### config.mk
export PLATFORM = ihp-sg13g2
export DESIGN_NAME = regfile_fwd_sb
export DESIGN_NICKNAME = d
export VERILOG_FILES = /design/src/rtl/regfile_fwd_sb_pkg.sv /design/src/rtl/rf_fwd_mux.sv /design/src/rtl/regfile_fwd_sb.sv
export SDC_FILE = /design/constraint.sdc
export NUM_CORES = 1
export LEC_CHECK = 0
export ABC_AREA = 1
export BUFFER_PORTS_ARGS = -buffer_cell sg13g2_buf_4
export CAP_MARGIN = 40
export CORE_MARGIN = 24
export CORE_UTILIZATION = 25
export CTS_CLUSTER_SIZE = 8
export DETAILED_ROUTE_END_ITERATION = 10
export GPL_TIMING_DRIVEN = 1
export MAX_ROUTING_LAYER = Metal4
export SETUP_SLACK_MARGIN = 0.3
export SLEW_MARGIN = 20
export SYNTH_ARGS = -nofsm -noshare
export SYNTH_HDL_FRONTEND = slang
export SYNTH_SLANG_ARGS = --single-unit
### constraint.sdc
create_clock -name clk -period 7.1 [get_ports clk]
set_input_delay 1.42 -clock clk [delete_from_list [all_inputs] [get_ports clk]]
set_output_delay 1.42 -clock clk [all_outputs]
set_load 0.01 [all_outputs]
### src/rtl/regfile_fwd_sb_pkg.sv
// Shared constants for the decode-stage register file:
// operand source select encoding.
package regfile_fwd_sb_pkg;

    localparam int SEL_W = 2;

    localparam logic [SEL_W-1:0] FWD_REG = 2'b00;
    localparam logic [SEL_W-1:0] FWD_EX  = 2'b01;
    localparam logic [SEL_W-1:0] FWD_DM  = 2'b10;
    localparam logic [SEL_W-1:0] FWD_WB  = 2'b11;

endpackage

### src/rtl/rf_fwd_mux.sv
// Per-port operand mux: register latch or a forwarded result,
// optionally overridden by the immediate.
module rf_fwd_mux
    import regfile_fwd_sb_pkg::*;
#(
    parameter int DATA_W = 8
) (
    input  logic [SEL_W-1:0]  sel,
    input  logic [DATA_W-1:0] reg_q,
    input  logic [DATA_W-1:0] ans_ex,
    input  logic [DATA_W-1:0] ans_dm,
    input  logic [DATA_W-1:0] ans_wb,
    input  logic              imm_en,
    input  logic [DATA_W-1:0] imm,
    output logic [DATA_W-1:0] dout
);

    logic [DATA_W-1:0] src;

    always_comb begin
        src = reg_q;
        unique case (sel)
            FWD_REG: src = reg_q;
            FWD_EX:  src = ans_ex;
            FWD_DM:  src = ans_dm;
            FWD_WB:  src = ans_wb;
            default: src = reg_q;
        endcase
    end

    assign dout = imm_en ? imm : src;

endmodule

### src/rtl/regfile_fwd_sb.sv
// Parametrised register file with write-through bypass,
// operand forwarding and a per-register busy scoreboard.
module regfile_fwd_sb
    import regfile_fwd_sb_pkg::*;
#(
    parameter int DATA_W   = 8,
    parameter int ADDR_W   = 5,
    parameter int NUM_RD   = 2,
    parameter int ZERO_REG = 1
) (
    input  logic                       clk,
    input  logic                       rst,
    input  logic [NUM_RD*ADDR_W-1:0]   rd_addr,
    input  logic [NUM_RD*SEL_W-1:0]    fwd_sel,
    input  logic [DATA_W-1:0]          ans_ex,
    input  logic [DATA_W-1:0]          ans_dm,
    input  logic [DATA_W-1:0]          ans_wb,
    input  logic [DATA_W-1:0]          imm,
    input  logic                       imm_sel,
    input  logic                       wr_en,
    input  logic [ADDR_W-1:0]          wr_addr,
    input  logic [DATA_W-1:0]          wr_data,
    input  logic                       iss_en,
    input  logic [ADDR_W-1:0]          iss_addr,
    output logic [NUM_RD*DATA_W-1:0]   rd_data,
    output logic [NUM_RD-1:0]          hazard
);

    localparam int NREGS = 2 ** ADDR_W;

    logic [DATA_W-1:0] mem  [NREGS];
    logic [DATA_W-1:0] rd_q [NUM_RD];
    logic [NREGS-1:0]  busy;
    logic [NUM_RD-1:0] hazard_q;
    logic              wr_ok;

    assign wr_ok = wr_en && !((ZERO_REG != 0) && (wr_addr == '0));

    always_ff @(posedge clk or posedge rst) begin
        if (rst) begin
            for (int r = 0; r < NREGS; r++) mem[r] <= '0;
        end else if (wr_ok) begin
            mem[wr_addr] <= wr_data;
        end
    end

    // Set after clear so a same-cycle issue marks the new producer.
    always_ff @(posedge clk or posedge rst) begin
        if (rst) begin
            busy <= '0;
        end else begin
            if (wr_en) busy[wr_addr] <= 1'b0;
            if (iss_en) busy[iss_addr] <= 1'b1;
            if (ZERO_REG != 0) busy[0] <= 1'b0;
        end
    end

    for (genvar i = 0; i < NUM_RD; i++) begin : g_port
        logic [ADDR_W-1:0] ra;
        logic              bypass;
        logic              zero_rd;

        assign ra      = rd_addr[i*ADDR_W +: ADDR_W];
        assign bypass  = wr_ok && (wr_addr == ra);
        assign zero_rd = (ZERO_REG != 0) && (ra == '0);

        always_ff @(posedge clk or posedge rst) begin
            if (rst) begin
                rd_q[i]     <= '0;
                hazard_q[i] <= 1'b0;
            end else begin
                if (zero_rd) rd_q[i] <= '0;
                else if (bypass) rd_q[i] <= wr_data;
                else rd_q[i] <= mem[ra];
                hazard_q[i] <= busy[ra] && !(wr_en && wr_addr == ra);
            end
        end

        rf_fwd_mux #(
            .DATA_W (DATA_W)
        ) u_mux (
            .sel    (fwd_sel[i*SEL_W +: SEL_W]),
            .reg_q  (rd_q[i]),
            .ans_ex (ans_ex),
            .ans_dm (ans_dm),
            .ans_wb (ans_wb),
            .imm_en (imm_sel && (i == NUM_RD - 1)),
            .imm    (imm),
            .dout   (rd_data[i*DATA_W +: DATA_W])
        );
    end

    assign hazard = hazard_q;

endmodule

# Yosys cells after proc, flatten, opt, wreduce, memory -nomap -nowiden
# Cells that the tools add are included.
# totals
inputBits	69
output_inout_bits	18
elab_cells	105
register_bits	305
# op_classes
mux	26
n_reduce_logical	18
bitwise	6
eq_ne	8
order_cmp	10
# op_table
operator	n
bitwise mux 256 bit	1
binary-select mux 8 bit (select 5 bit)	2
two-way mux 8 bit	10
two-way mux 32 bit	2
case mux 8 bit (4 select lines)	2
demux 8 bit (select 5 bit)	1
AND 32 bit	1
inverter 32 bit	1
OR 32 bit	1
< comparator 5 x 6 -> 1 bit (second input constant)	4
>= comparator 6 bit (second input constant)	3
inverter 5 -> 6 bit	3
logical NOT 5 bit	3
binary-select mux 1 bit (select 5 bit)	2
demux 1 bit (select 5 bit)	2
equality test 5 bit	2
>= comparator 5 x 1 -> 1 bit (second input constant)	2
logical AND 1 bit	10
equality test 2 bit (second input constant)	4
< comparator 6 x 1 -> 1 bit (second input constant)	1
equality test 2 x 1 -> 1 bit (second input constant)	2
logical NOT 2 bit	2
two-way mux 1 bit	4
logical NOT 1 bit	3

# Longest topological paths before layout
# Gate-level depths: netlist of run 1.
# logic_depth
word_depth	9
ltp_mapped	13
depth_no_buf	11

# Cells and area by module
# From an unflattened synthesis of run 1, not the netlist that was laid out.
# hier_totals
cells_unflattened	2648
area_unflattened_um2	35170.0
# by_module_without_submodules
mod	area_per_inst_um2	instances	seq_area_each_um2	cells_each
regfile_fwd_sb	33769.3	1	14549.7	2494
rf_fwd_mux	700.4	2	0.0	77

# Worst setup path after synthesis of run 1
# Ideal clock, no wire load.
# synth_timing
kind	in2out
start	input port fwd_sel[2]
end	output port rd_data[11]
n_path_buf	1
path_stages	5
t_required_ns	5.680
setup_slack_ns	3.805
t_arrival_ns	1.875
cell_sequence	nor2b_1 -> buf_1 -> a22oi_1 -> a21oi_1 -> a21o_1
# synth_between
elab_chain_cells	3
word_cells_on_any_way	6
classes_between	3 x eq/ne; 2 x mux; 1 x reduce/logical
# synth_rtl
element	line	rtl
from (decl)	regfile_fwd_sb.sv:14	input logic [NUM_RD*SEL_W-1:0] fwd_sel,
equality test 2 bit, or another cell as far along	rf_fwd_mux.sv:22	unique case (sel)
case mux 8 bit (4 select lines) *	rf_fwd_mux.sv:22	
two-way mux 8 bit *	rf_fwd_mux.sv:31	assign dout = imm_en ? imm : src;
to (decl)	regfile_fwd_sb.sv:25	output logic [NUM_RD*DATA_W-1:0] rd_data,
# Every way passes the cells marked *; elsewhere a longest branch is shown, timed or not.

# Final worst setup path of run 1
# layout_timing
start	input port fwd_sel[2]
end	output port rd_data[13]
# The elaborated chain is that of the path after synthesis.

==> results of run 1 <==
-- critical path, cell delays in order --
cell and delay, ns:
buf_4 0.07, nor2b_1 0.30, a22oi_1 0.17, a21oi_1 0.13, a21o_1 0.11, buf_4 0.10
-- registers in the layout (all words and copies together) (netlist names) --
name,flops
busy,31
hazard,2
mem,248
rd_q,16
-- worst max path at each step --
stage / startpoint / to / cells past startpoint
final: fwd_sel[2] / rd_data[13] / 6
after global routing: fwd_sel[2] / rd_data[13] / 6
after CTS: fwd_sel[2] / rd_data[13] / 6
after detailed placement: fwd_sel[2] / rd_data[13] / 6
after global placement: fwd_sel[2] / rd_data[11] / 6
after floorplan: rst / busy[10] / 1
-- routing by layer --
metal,vias up,wire (um)
Metal5,-,0
Metal4,0,5745
Metal3,708,41940
Metal2,8298,36760
Metal1,8725,-
-- per-stage QoR --
step	cells	setup WS, ns	hold WS [ns]	power (mW)
3_5_place_dp	2656	3.436	0.2814	3.431
2_1_floorplan	2511	0.4628	0.2672	3.262
4_1_cts	2707	3.428	0.2895	4.973
6_report	2707	3.391	0.2863	4.979
5_1_grt	2707	3.345	0.2983	5.143
3_3_place_gp	2656	3.492	0.2771	3.417
-- cell families after synthesis --
family                    count (synthesis)
xor gates and xnor gates                  4
DFF                                     297
buffers and inverters                   437
AOI/OAI and AO/OA                       577
and+or+nand+nor                        1195
muxes                                     1
-- layout make-up --
class,instances,area [sq um]
clock buffers,50,2268
inverters,217,1259
fillers,9124,96720
clock inverters,1,5.443
multi-input cells,1777,14830
flip-flops and latches,297,14550
repair buffers,365,3273
-- Yosys cell counts, types with 2 or more instances --
| library cell | n |
|---|---|
| a21o_1 | 26 |
| xnor2_1 | 3 |
| buf_2 | 55 |
| a22oi_1 | 71 |
| and2_1 | 19 |
| nor2_2 | 3 |
| nor2_1 | 94 |
| nand3_1 | 182 |
| buf_1 | 45 |
| nor3_1 | 30 |
| inv_8 | 3 |
| nand2_1 | 820 |
| inv_2 | 7 |
| o21ai_1 | 331 |
| inv_1 | 202 |
| buf_8 | 35 |
| a21oi_1 | 146 |
| buf_16 | 2 |
| nor3_2 | 9 |
| nor2b_1 | 15 |
| nand2b_1 | 17 |
| buf_4 | 83 |
| nand2_2 | 4 |
| dfrbpq_1 | 297 |
| inv_4 | 5 |
| a221oi_1 | 3 |
-- report_power, final --
| group | switching [mW] | internal (mW) |
|---|---|---|
| Combinational | 0.391 | 0.235 |
| Sequential | 0.137 | 2.67 |
| Clock | 0.520 | 1.02 |
==> flow_metrics.env, run 1 <==
export IMPL_grt_max_degree=9
export IMPL_gp_congestion=0.6642
export IMPL_synth_comb_area_leader="simple AND/OR/NAND/NOR gates"
export IMPL_use_metal4=0.002777
export IMPL_wl_per_cell_um=31.20
export IMPL_power_density_nw_per_um2=137.6
export IMPL_die_y_um=414.5
export IMPL_grtUsageTotal=0.08655
export IMPL_ys_seq_area_frac=0.4333
export IMPL_grt_pass1_wl_um=125900
export IMPL_fin_util=0.2723
export IMPL_finalSetupViolCount=0
export IMPL_outcome="finished, final reports clean"
export IMPL_worst_pin_slew_ns=0.7627
export IMPL_min_path_cells=2
export IMPL_diodes=0
export IMPL_crit_path_max_fanout=8
export IMPL_synth_simple_area_share=0.2763
export IMPL_port_buffers=86
export IMPL_yosys_area_top_type_share=0.4333
export IMPL_n_tap_cell=0
export IMPL_synth_mux_area_frac=0.0005403
export IMPL_finalSetupTns_ns=0
export IMPL_maxCapViolCount=0
export IMPL_crit_path_end_kind="primary output"
export IMPL_r2r_cells=10
export IMPL_final_common_cell="nand2_1"
export IMPL_die_area_sq_um=171800
export IMPL_reg2reg_to="rd_q[6]"
export IMPL_vias=17731
export IMPL_yosys_register_bits=297
export IMPL_synth_area_leaders="dfrbpq_1 43%, nand2_1 18%, o21ai_1 8.9%"
export IMPL_fin_area_sq_um=36180
export IMPL_drc=0
export IMPL_worstSetupPathType="primary input to primary output"
export IMPL_cts_root_buffer="buf_16"
export IMPL_drv_fanout=0
export IMPL_dp_hpwl_um=67470
export IMPL_cts_sinks=297
export IMPL_hold_class="register to register"
export IMPL_max_slew_margin=0.6958
export IMPL_post_synth_top_area_cell="dfrbpq_1"
export IMPL_clk_latency_ns=0.28
export IMPL_synth_compound_area_frac=0.1629
export IMPL_gr_total_overflow=0
export IMPL_syn_avg_cell_area_sq_um=13.37
export IMPL_use_metal2=0.1408
export IMPL_ys_types=30
export IMPL_post_cts_setup_buffer_count=0
export IMPL_rrSetupSlack_ns=5.88
export IMPL_netlist_instances=2511
export IMPL_p_leak_nw=6204
export IMPL_drtPass1Iterations=5
export IMPL_busiest_layer="Metal2"
export IMPL_synthXorXnorAreaFrac=0.001729
export IMPL_viasPerCell=6.550
export IMPL_drv_slew=0
export IMPL_cts_resized=0
export IMPL_ctsHoldBuffers=0
export IMPL_die_w_um=414.5
export IMPL_clock_skew_ns=0.006390
export IMPL_worst_endpoint_required_ns=5.68
export IMPL_fin_nets=2774
export IMPL_rr_startpoint="mem[118]"
export IMPL_final_cell_mix="820 x nand2_1, 331 x o21ai_1, 297 x dfrbpq_1"
export IMPL_layout_drive_gt1_share=0.06206
export IMPL_clockBufferDepth=3
export IMPL_cts_buffers_inserted=47
export IMPL_fmax_mhz=269.6
export IMPL_hold_viol=0
export IMPL_period_share=0.5224
export IMPL_period_minus_slack_ns=3.709
export IMPL_cts_max_level=3
export IMPL_cp_arrival_ns=2.29
export IMPL_rsz0062_at_grt="no"
export IMPL_placementRows=96
export IMPL_drt_iter0_drc=1228
export IMPL_grt_pass1_vias=17389
export IMPL_min_to="mem[166]"
export IMPL_ant_nets=0
export IMPL_core_sq_um=132900
export IMPL_pin_count=87
export IMPL_syn_cell_area_sq_um=33580
export IMPL_ys_flop_type="dfrbpq_1"
export IMPL_synthesis_nets=2580
export IMPL_max_vdd_ir_drop_mv=3.065
export IMPL_hold_start="mem[166]"
export IMPL_antenna_found_initial=0
export IMPL_place_area_sq_um=33910
export IMPL_clkTransAtPathRegs_ns=0.02
export IMPL_cts_tree="built"
export IMPL_areaGrowthSynthToFinish_pct=7.742
export IMPL_initial_utilization=0.2527
export IMPL_synth_warnings=1
export IMPL_routed_wl_um=84450
export IMPL_crit_path_start_kind="primary input"
export IMPL_grtUsagemetal3=0.1102
Note: power is estimated with default switching activity, not from simulation.
==> inputs of run 2 (changes only) <==
==> constraint.sdc (replaced) <==
create_clock -name clk -period 3.3 [get_ports clk]
set_input_delay 0.66 -clock clk [delete_from_list [all_inputs] [get_ports clk]]
set_output_delay 0.66 -clock clk [all_outputs]
set_load 0.01 [all_outputs]
==> flow_metrics.env, run 2 (synthesis results as in run 1) <==
export IMPL_wl_metal4_um=4422
export IMPL_grtUsageTotal=0.09130
export IMPL_clock_skew_ns=0.008338
export IMPL_cts_max_level=3
export IMPL_wl_metal3_um=45670
export IMPL_port_buffers=86
export IMPL_worst_endpoint_required_ns=2.64
export IMPL_ctsHoldBuffers=0
export IMPL_power_density_nw_per_um2=297.8
export IMPL_antenna_found_initial=0
export IMPL_crit_path_end_kind="primary output"
export IMPL_finalSetupViolCount=0
export IMPL_crit_path_max_fanout=8
export IMPL_final_cell_mix="820 x nand2_1, 331 x o21ai_1, 297 x dfrbpq_1"
export IMPL_viasPerCell=6.589
export IMPL_wl_per_cell_um=32.84
export IMPL_largestRegisters="mem: 248 flops, busy: 31 flops, rd_q: 16 flops"
export IMPL_diodes=0
export IMPL_switching_share=0.2163
export IMPL_initial_utilization=0.2527
export IMPL_die_area_sq_um=171800
export IMPL_drt_metal2_wl_um=38940
export IMPL_drc=0
export IMPL_pin_count=87
export IMPL_seqPwrFrac=0.561
export IMPL_fmax_mhz=454.6
export IMPL_drv_slew=0
export IMPL_crit_path_max_incr_delay_ns=0.34
export IMPL_areaGrowthSynthToFinish_pct=7.856
export IMPL_p_leak_nw=6206
export IMPL_grt_pass1_wl_um=131600
export IMPL_cts_tree="built"
export IMPL_hold_viol=0
export IMPL_largest_register="mem"
export IMPL_outcome="finished, final reports clean"
export IMPL_cts_sinks=297
export IMPL_placementRows=96
export IMPL_switching_power_mw=2.332
export IMPL_r2r_cells=10
export IMPL_drv_fanout=0
export IMPL_crit_path_start_kind="primary input"
export IMPL_layout_drive_gt1_share=0.06308
export IMPL_gp_congestion=0.6923
export IMPL_cts_resized=0
export IMPL_hold_slack_ns=0.2861
export IMPL_max_slew_margin=0.6457
export IMPL_min_path_cells=2
export IMPL_maxCapViolCount=0
export IMPL_post_place_ws_ns=0.9413
export IMPL_fin_nets=2778
export IMPL_intPower_mw=8.446
export IMPL_clkTransAtPathRegs_ns=0.02
export IMPL_combPwrFrac=0.128
export IMPL_hold_class="register to register"
export IMPL_core_sq_um=132900
export IMPL_cts_root_buffer="buf_16"
export IMPL_clk_latency_ns=0.28
export IMPL_n_fill_cell=9122
export IMPL_drtPass1Iterations=5
export IMPL_pwr_share_clk=0.311
export IMPL_clockBufferDepth=3
export IMPL_drt_iter0_drc=1186
export IMPL_finalSetupTns_ns=0
export IMPL_grt_pass1_vias=17685
export IMPL_worstSetupPathType="primary input to primary output"
export IMPL_grt_max_degree=9
export IMPL_largest_reg_flops=248
export IMPL_fin_util=0.2725
export IMPL_highest_layer="Metal4"
export IMPL_crit_top_cell="buf_4"
export IMPL_power_mw=10.78
export IMPL_gr_total_overflow=0
export IMPL_n_tap_cell=0
export IMPL_final_common_cell="nand2_1"
export IMPL_max_vdd_ir_drop_mv=8.377
export IMPL_vias=17864
export IMPL_dp_hpwl_um=71010
export IMPL_fin_ws_ns=1.100
export IMPL_period_minus_slack_ns=2.200
export IMPL_die_w_um=414.5
export IMPL_routed_wl_um=89030
export IMPL_rsz0062_at_grt="no"
export IMPL_period_share=0.6666
export IMPL_worst_pin_slew_ns=0.8884
export IMPL_die_y_um=414.5
export IMPL_cp_slowest_cell="nor2b_1"
export IMPL_ant_nets=0
export IMPL_cts_buffers_inserted=47
export IMPL_post_cts_setup_buffer_count=0
export IMPL_worstPathCellList="buf_4 -> nor2b_1 -> a22oi_1 -> a21oi_1 -> a21o_1 -> buf_4"
export IMPL_cp_arrival_ns=1.54
-- run 2: cell types whose count changed in the layout (fill, tap and decap cells not counted) --
| cell | change |
|---|---|
| buf_2 | +2 |
| inv_4 | +1 |
| inv_1 | -1 |
| buf_1 | +2 |
-- run 2: critical path, delay by kind of cell --
kind / cells / cell delay (ns)
AOI/OAI and AO/OA: 3 / 0.38
buffers and inverters: 2 / 0.16
and+or+nand+nor: 1 / 0.34
-- run 2: path summary, 6_finish.rpt --
check	from	end	slack [ns]
setup / recovery	fwd_sel[2]	rd_data[11]	1.10
max in group asynchronous	rst	mem[158]	1.63
hold reg to reg	mem[89]	mem[89]	0.29
hold / removal	mem[89]	mem[89]	0.29
min in group asynchronous	rst	mem[65]	0.66
setup reg to reg	mem[95]	rd_q[15]	2.15
-- run 2: through the flow --
step / cells / instance area (sq um)
4_1_cts: 2711 / 36220
5_1_grt: 2711 / 36220
3_3_place_gp: 2660 / 33950
3_5_place_dp: 2660 / 33950
2_1_floorplan: 2511 / 33590
6_report: 2711 / 36220
-- run 2: area by class of cell --
cell class,instances,area (sq um),share of cell area
clock inverter,1,5.443,0.0001503
timing repair buffer,369,3306,0.09127
multi-input combinational,1777,14830,0.4094
clock buffer,50,2268,0.06262
inverter,217,1265,0.03491
sequential,297,14550,0.4017
-- run 2: power groups by stage --
stage | Clock (mW) | Combinational, mW | Sequential [mW]
floorplan | 0 | 0.978 | 5.96
global placement | 0 | 1.32 | 6.07
detailed placement | 0 | 1.34 | 6.07
CTS | 3.36 | 1.35 | 6.04
global route | 3.49 | 1.54 | 6.10
finish | 3.36 | 1.38 | 6.05
-- run 2: metal layers --
metal | vias up | GRT usage
Metal2 | 8523 | 0.1433
Metal4 | 0 | 0.0008282
Metal5 | - | -
Metal3 | 616 | 0.1221
Metal1 | 8725 | -
==> inputs of run 3 (changes only) <==
==> constraint.sdc (replaced) <==
create_clock -name clk -period 2 [get_ports clk]
set_input_delay 0.4 -clock clk [delete_from_list [all_inputs] [get_ports clk]]
set_output_delay 0.4 -clock clk [all_outputs]
set_load 0.01 [all_outputs]
==> flow_metrics.env, run 3 (synthesis results as in run 1) <==
export IMPL_cts_sinks=297
export IMPL_grtUsageTotal=0.09082
export IMPL_ctsHoldBuffers=0
export IMPL_cts_resized=0
export IMPL_routed_wl_um=88980
export IMPL_fin_nets=2854
export IMPL_dp_hpwl_um=71890
export IMPL_worstSetupPathType="primary input to primary output"
export IMPL_antenna_found_initial=0
export IMPL_clk_latency_ns=0.28
export IMPL_diodes=0
export IMPL_worst_endpoint_required_ns=1.60
export IMPL_cts_buffers_inserted=47
export IMPL_worstPathCellList="buf_4 -> nor2b_1 -> a22oi_1 -> a21oi_1 -> a21o_1 -> buf_4"
export IMPL_placementRows=96
export IMPL_final_common_cell="nand2_1"
export IMPL_die_y_um=414.5
export IMPL_pin_count=87
export IMPL_drv_slew=0
export IMPL_die_w_um=414.5
export IMPL_clockBufferDepth=3
export IMPL_drc=0
export IMPL_hold_class="register to register"
export IMPL_core_sq_um=132900
export IMPL_grt_pass1_wl_um=130700
export IMPL_ant_nets=0
export IMPL_maxCapViolCount=0
export IMPL_cts_tree="built"
export IMPL_cts_root_buffer="buf_16"
export IMPL_outcome="finished, final reports clean"
export IMPL_port_buffers=86
export IMPL_grt_pass1_vias=17909
export IMPL_areaGrowthSynthToFinish_pct=10.28
export IMPL_die_area_sq_um=171800
export IMPL_drtPass1Iterations=5
export IMPL_rrSetupSlack_ns=0.76
export IMPL_cp_slowest_cell="nor2b_1"
export IMPL_power_density_nw_per_um2=480.7
export IMPL_finalSetupTns_ns=0
export IMPL_fin_ws_ns=0.3617
export IMPL_final_cell_mix="820 x nand2_1, 331 x o21ai_1, 297 x dfrbpq_1, 297 x buf_1, 202 x inv_1"
export IMPL_max_vdd_ir_drop_mv=17.86
export IMPL_crit_path_max_incr_delay_ns=0.32
export IMPL_drv_fanout=0
export IMPL_cp_arrival_ns=1.24
export IMPL_vias=17970
export IMPL_viasPerCell=6.448
export IMPL_rsz0062_at_grt="no"
export IMPL_worst_pin_slew_ns=0.4630
export IMPL_period_share=0.8192
export IMPL_largest_register="mem"
export IMPL_fmax_mhz=610.4
export IMPL_grt_max_degree=9
export IMPL_p_leak_nw=6166
export IMPL_wl_per_cell_um=31.93
export IMPL_crit_path_end_kind="primary output"
export IMPL_drt_iter0_drc=942
export IMPL_clock_skew_ns=0.008880
export IMPL_post_place_ws_ns=0.08658
export IMPL_initial_utilization=0.2527
export IMPL_gr_total_overflow=0
export IMPL_gp_congestion=0.6998
export IMPL_largest_reg_flops=248
export IMPL_n_tap_cell=0
export IMPL_period_minus_slack_ns=1.638
export IMPL_max_slew_margin=0.8154
export IMPL_hold_viol=0
export IMPL_finalSetupViolCount=0
export IMPL_crit_top_cell="buf_4"
export IMPL_cts_max_level=3
export IMPL_largestRegisters="mem: 248 flops, busy: 31 flops, rd_q: 16 flops"
export IMPL_layout_drive_gt1_share=0.08324
export IMPL_clkTransAtPathRegs_ns=0.02
export IMPL_crit_path_max_fanout=8
export IMPL_crit_path_start_kind="primary input"
export IMPL_post_cts_setup_buffer_count=0
-- run 3: power by group --
| part | switching [mW] | internal [mW] | total (mW) |
|---|---|---|---|
| registers | 0.527 | 9.46 | 9.99 |
| clock network | 1.87 | 3.64 | 5.51 |
| logic | 1.43 | 0.869 | 2.30 |
-- run 3: area by class of cell --
type	count	area, sq um
multi-input cells	1777	14830
inverters	217	1272
repair buffers	445	4108
clock inverters	1	5.443
fillers	9078	95870
clock buffers	50	2268
flip-flops and latches	297	14550
-- run 3: final timing paths --
| check | startpoint | endpoint | cells past startpoint |
|---|---|---|---|
| setup reg to reg | mem[80] | rd_q[8] | 10 |
| setup / recovery | fwd_sel[3] | rd_data[14] | 6 |
| hold / removal | mem[230] | mem[230] | 2 |
| min in group asynchronous | rst | mem[106] | 3 |
| max in group asynchronous | rst | mem[2] | 5 |
| hold reg to reg | mem[230] | mem[230] | 2 |
-- run 3: critical path: cells and delay by family --
kind                   cells  cell delay, ns
AOI/OAI and AO/OA          3            0.35
and+or+nand+nor            1            0.32
buffers and inverters      2            0.17
-- run 3: stage by stage --
| step | power, mW | cells | cell area, sq um | utilization | hold slack (ns) |
|---|---|---|---|---|---|
| floorplan | 11.43 | 2511 | 33600 | - | 0.2672 |
| global route | 18.38 | 2787 | 37030 | 0.2787 | 0.2604 |
| CTS | 17.77 | 2787 | 37030 | 0.2786 | 0.2578 |
| finish | 17.80 | 2787 | 37030 | 0.2787 | 0.2855 |
| detailed placement | 12.29 | 2736 | 34750 | 0.2615 | 0.2806 |
| global placement | 12.25 | 2736 | 34750 | 0.2615 | 0.2768 |
-- run 3: metal layers --
layer | part of all wire | vias to the layer above | routed length, um | track usage
Metal1 | - | 8905 | - | -
Metal2 | 0.43 | 8424 | 38030 | 0.1402
Metal3 | 0.52 | 641 | 46000 | 0.1218
Metal4 | 0.056 | 0 | 4948 | 0.002777
Metal5 | 0 | - | 0 | -
